==> src/rtl/watchdog_timer.sv <==
// watchdog_timer: register-programmed watchdog with a sticky expiry flag.
//
// A control write to WDOG_ADDR loads the period (reg_wdata[15:0]) and arms
// the timer; a zero period disables it. Any other register write while armed
// is a kick that reloads the countdown. The countdown decrements once per
// prescaler tick (PRESCALE sysclk cycles); reaching zero latches
// wdog_timeout, which holds until the next control write or reset.
//
// Optional feature macro: WDOG_WARN_EN
//   defined   -> wdog_warn asserts while armed with count <= period/4
//                (only for period >= 4)
//   undefined -> wdog_warn and wdog_status[28] are tied to 0
//
// state     | meaning
// ----------+---------------------------------------------------------
// DISABLED  | no period programmed (or period 0); kicks ignored
// ARMED     | counting down; kicks reload count from period
// EXPIRED   | count hit zero; wdog_timeout held, kicks ignored

module watchdog_timer #(
    parameter logic [7:0] WDOG_ADDR = 8'h03,
    parameter int         PRESCALE  = 3072
) (
    input  logic        sysclk,
    input  logic        reset,
    input  logic        reg_wen,
    input  logic [7:0]  reg_addr,
    input  logic [31:0] reg_wdata,
    output logic        wdog_timeout,
    output logic        wdog_warn,
    output logic [31:0] wdog_status
);

    typedef enum logic [1:0] {
        ST_DISABLED = 2'b00,
        ST_ARMED    = 2'b01,
        ST_EXPIRED  = 2'b10
    } state_t;

    // Last prescaler value; the tick fires while the prescaler sits here.
    localparam logic [15:0] PS_LAST = 16'(PRESCALE - 1);

    state_t      state_q,   state_d;
    logic [15:0] period_q,  period_d;
    logic [15:0] count_q,   count_d;
    logic [15:0] presc_q,   presc_d;
    logic        timeout_q, timeout_d;
    logic [31:0] status_q,  status_d;
    logic        warn_bit;

    logic        ctrl_wr;
    logic        kick;
    logic        tick;
    logic [15:0] wr_period;

    // Upper write-data bits carry nothing for this block.
    logic unused_wdata;
    assign unused_wdata = ^reg_wdata[31:16];

    // Decode the register strobe into control write / kick, and form the tick.
    always_comb begin
        ctrl_wr   = reg_wen && (reg_addr == WDOG_ADDR);
        kick      = reg_wen && (reg_addr != WDOG_ADDR);
        wr_period = reg_wdata[15:0];
        tick      = (state_q == ST_ARMED) && (presc_q == PS_LAST);
    end

    // Next-state logic: control write beats kick, kick beats an expiring tick.
    always_comb begin
        state_d   = state_q;
        period_d  = period_q;
        count_d   = count_q;
        presc_d   = presc_q;
        timeout_d = timeout_q;

        if (ctrl_wr) begin
            presc_d   = 16'd0;
            timeout_d = 1'b0;
            if (wr_period == 16'd0) begin
                state_d = ST_DISABLED;
                count_d = 16'd0;
            end else begin
                state_d  = ST_ARMED;
                period_d = wr_period;
                count_d  = wr_period;
            end
        end else begin
            case (state_q)
                ST_ARMED: begin
                    if (kick) begin
                        count_d = period_q;
                        presc_d = 16'd0;
                    end else if (tick) begin
                        presc_d = 16'd0;
                        if (count_q <= 16'd1) begin
                            count_d   = 16'd0;
                            timeout_d = 1'b1;
                            state_d   = ST_EXPIRED;
                        end else begin
                            count_d = count_q - 16'd1;
                        end
                    end else begin
                        presc_d = presc_q + 16'd1;
                    end
                end
                ST_EXPIRED: begin
                    count_d   = 16'd0;
                    presc_d   = 16'd0;
                    timeout_d = 1'b1;
                end
                ST_DISABLED: begin
                    presc_d = 16'd0;
                end
                default: begin
                    state_d   = ST_DISABLED;
                    count_d   = 16'd0;
                    presc_d   = 16'd0;
                    timeout_d = 1'b0;
                end
            endcase
        end
    end

`ifdef WDOG_WARN_EN
    logic warn_q, warn_d;

    // Early warning evaluated on the next-state values so it moves with count.
    always_comb begin
        warn_d = (state_d == ST_ARMED) && (period_d >= 16'd4) &&
                 (count_d <= (period_d >> 2));
    end

    // Warning flop.
    always_ff @(posedge sysclk) begin
        if (reset) warn_q <= 1'b0;
        else       warn_q <= warn_d;
    end

    assign warn_bit = warn_q;
`else
    assign warn_bit = 1'b0;
`endif

    // Status word snapshots the registered state, so it lags by one cycle.
    always_comb begin
        status_d = {timeout_q, state_q, warn_bit, 12'b0, count_q};
    end

    // State and output registers; reset overrides any coincident activity.
    always_ff @(posedge sysclk) begin
        if (reset) begin
            state_q   <= ST_DISABLED;
            period_q  <= 16'd0;
            count_q   <= 16'd0;
            presc_q   <= 16'd0;
            timeout_q <= 1'b0;
            status_q  <= 32'd0;
        end else begin
            state_q   <= state_d;
            period_q  <= period_d;
            count_q   <= count_d;
            presc_q   <= presc_d;
            timeout_q <= timeout_d;
            status_q  <= status_d;
        end
    end

    assign wdog_timeout = timeout_q;
    assign wdog_warn    = warn_bit;
    assign wdog_status  = status_q;

endmodule

==> config.mk <==
export PLATFORM = ihp-sg13g2
export DESIGN_NAME = watchdog_timer
export DESIGN_NICKNAME = d
export VERILOG_FILES = /design/src/rtl/watchdog_timer.sv
export SDC_FILE = /design/constraint.sdc
export NUM_CORES = 1
export LEC_CHECK = 0
export ABC_AREA = 1
export BUFFER_PORTS_ARGS = -buffer_cell sg13g2_buf_2
export CAP_MARGIN = 15
export CORE_UTILIZATION = 55
export CTS_CLUSTER_DIAMETER = 60
export CTS_CLUSTER_SIZE = 5
export DETAILED_ROUTE_END_ITERATION = 8
export PLACE_DENSITY = 0.86
export SYNTH_ARGS = -nofsm -noshare
export SYNTH_HDL_FRONTEND = slang
export SYNTH_SLANG_ARGS = --single-unit
export TNS_END_PERCENT = 1
==> constraint.sdc <==
create_clock -name sysclk -period 2.4 [get_ports sysclk]
set_clock_uncertainty 0.05 [all_clocks]
set_input_delay 0.24 -clock sysclk [delete_from_list [all_inputs] [get_ports sysclk]]
set_output_delay 0.24 -clock sysclk [all_outputs]
set_load 0.1 [all_outputs]
==> results_dict.tcl <==
set metrics [dict create \
    drt-pass1-iter-count 5 \
    yosys_warnings 1 \
    worst_setup_path_start_kind "flip-flop" \
    end_kind "flip-flop" \
    die_h_um 144.3 \
    cp_max_fo 8 \
    drt_wl_total_mm 11.58 \
    nNetsFinal 633 \
    peakVddDrop_uv 3527 \
    nWellTaps 0 \
    slew-limit-headroom 0.8428 \
    hpwl_mm 9.235 \
    port_buffers 46 \
    grt_pass1_vias 3318 \
    grt_first_pass_wirelength_mm 19.30 \
    fp.dieArea_um2 20830 \
    vias_per_cell 5.338 \
    grt_use_total 0.07940 \
    synthCells 454 \
    route.detailed.drc 0 \
    power.density_nw_per_um2 318.2 \
    fin_tns_setup_ns 0 \
    post_synth_instance_area_um2 6572 \
    drv_slew 0 \
    hold_viol 0 \
    synth_top_area_frac 0.5218 \
    layout_common_cells "71 x nand2_1, 70 x nor2_1, 70 x dfrbpq_1, 70 x tiehi, 66 x inv_1" \
    place_congestion 0.5409 \
    grtUsagemetal2 0.1996 \
    postCtsSetupBuffers 0 \
    clock_latency_ns 0.33 \
    core_area_um2 11530 \
    layout-drive-gt1-share 0.1338 \
    fmaxAchievable_mhz 522.9 \
    ant_nets 0 \
    violations "max-fanout violations" \
    yosys_register_bits 70 \
    synth-simple-area-share 0.3056 \
    p_leak_nw 263.0 \
    period_needed_ns 1.912 \
    mostFrequentLayoutCell "nand2_1" \
    ys_top_cells_by_area "dfrbpq_1 52%, nand2_1 7.8%, nor2_1 7.7%" \
    tightestPinTransition_ns 0.3943 \
    clockBufferDepth 2 \
    grt_use_metal3 0.1268 \
    synth_xor_area_frac 0.008835 \
    post-route-period-util 0.7969 \
    io_pins 77 \
    synth_compound_gate_area_share 0.08058 \
    grt_max_degree 17 \
    grtUsagemetal4 0 \
    arrival_ns 2.07 \
    htree_levels 4 \
    avgSynthCellArea_um2 14.48 \
    avgRoutedWirePerCell_um 19.36 \
    cts_hold_buf 0 \
    rsz0062_at_grt "no" \
    drtIter0Drc 172 \
    busiest_layer "Metal2" \
    clk_pin_slew_ns 0.03 \
    drv_fanout 1 \
    synth_top_area_cell "dfrbpq_1" \
    cp.required_ns 2.56 \
    hold_path.class "in -> reg" \
    die_w_um 144.3 \
    vias 3192 \
    antenna_found_initial 0 \
    clock_sinks 70 \
    synth.area.mux_share 0 \
    area_growth_pct 20.76 \
    rows 28 \
    synth_comb_area_leader "simple AND/OR/NAND/NOR gates" \
    diodes 0 \
    grt_overflow 0 \
    status "finished with violations" \
    ys_seq_area_frac 0.5218 \
    cap_violations 0 \
    cts_root_buf "buf_4" \
    setup-violations-final 0 \
    start_util 0.5699 \
    criticalPathCategory "reg -> reg" \
    cts_resized 0 \
    cts_tree "done" \
    cts_made_buffers 17 \
    synthDistinctLibCells 27 \
    power.total_w 0.002525 \
]
## synth_stat cells
master	number
nand2b_1	10
inv_1	56
buf_4	2
nand4_1	8
nand2_1	71
nand2_2	3
nor3_2	9
nor4_2	1
nor2_1	70
nand3_1	25
buf_2	1
o21ai_1	27
xnor2_1	4
inv_2	1
buf_1	25
nand3b_1	1
nor2b_2	1
nor3_1	14
tiehi	1
and2_1	5
nor4_1	7
nand2b_2	1
a21oi_1	23
a22oi_1	7
tielo	1
dfrbpq_1	70
nor2b_1	10
## stage by stage
stage	instance area (um2)	hold WS (ns)	utilization	instances	setup WS, ns
finish	7936	0.03609	0.6882	598	0.4875
CTS	7936	0.02946	0.6882	598	0.4889
detailed placement	7490	0.2220	0.6495	571	0.5172
global placement	7490	0.2216	0.6495	571	0.5840
global route	7936	0.02691	0.6882	598	0.2202
floorplan	7167	0.2077	-	536	0.9740
## critical path: stages, from the launching register on
cell      delay, ns
dfrbpq_1       0.20
nand2_2        0.07
nor3_2         0.12
nand4_1        0.26
nor4_2         0.25
nand2_1        0.10
nand3_1        0.08
nand2_2        0.11
buf_2          0.16
buf_1          0.20
nand2_1        0.07
nand2_1        0.06
nor2_1         0.07
## layer usage
metal | up-vias | wire (um)
Metal2 | 1393 | 5877
Metal3 | 98 | 5259
Metal1 | 1701 | -
Metal4 | 0 | 439
Metal5 | - | 0
## cells by family after synthesis
logic type	after synthesis
buf+inv	85
simple gates	236
compound gates	57
other cells	2
xor+xnor	4
flops	70
## cell type report
type	instances	area, um2
fillers	575	3596
flip-flops and latches	70	3429
multi-input cells	297	2596
tie cells	84	609.6
repair buffers	63	542.5
clock buffers	17	391.9
inverters	57	312.1
clock inverters	10	54.43
## final timing paths
kind | from | endpoint | slack (ns) | cells past startpoint
max | presc_q[0] | count_q[15] | 0.49 | 12
min | reset | state_q[1] | 0.04 | 2
max reg2reg | presc_q[0] | count_q[15] | 0.49 | 12
min reg2reg | presc_q[0] | presc_q[0] | 0.23 | 1
## sequential cells by signal, indices dropped and copies added, names as in the netlist
register	flops
count_q	16
wdog_status	19
presc_q	16
period_q	16
state_q	2
wdog_timeout	1
## power by group
part / internal, W / total, W / switching (W)
Clock: 0.000514 / 0.000833 / 0.000319
Sequential: 0.00158 / 0.00158 / 0.000000642
Combinational: 0.0000219 / 0.000112 / 0.0000899
Note: power is estimated with default switching activity, not from simulation.
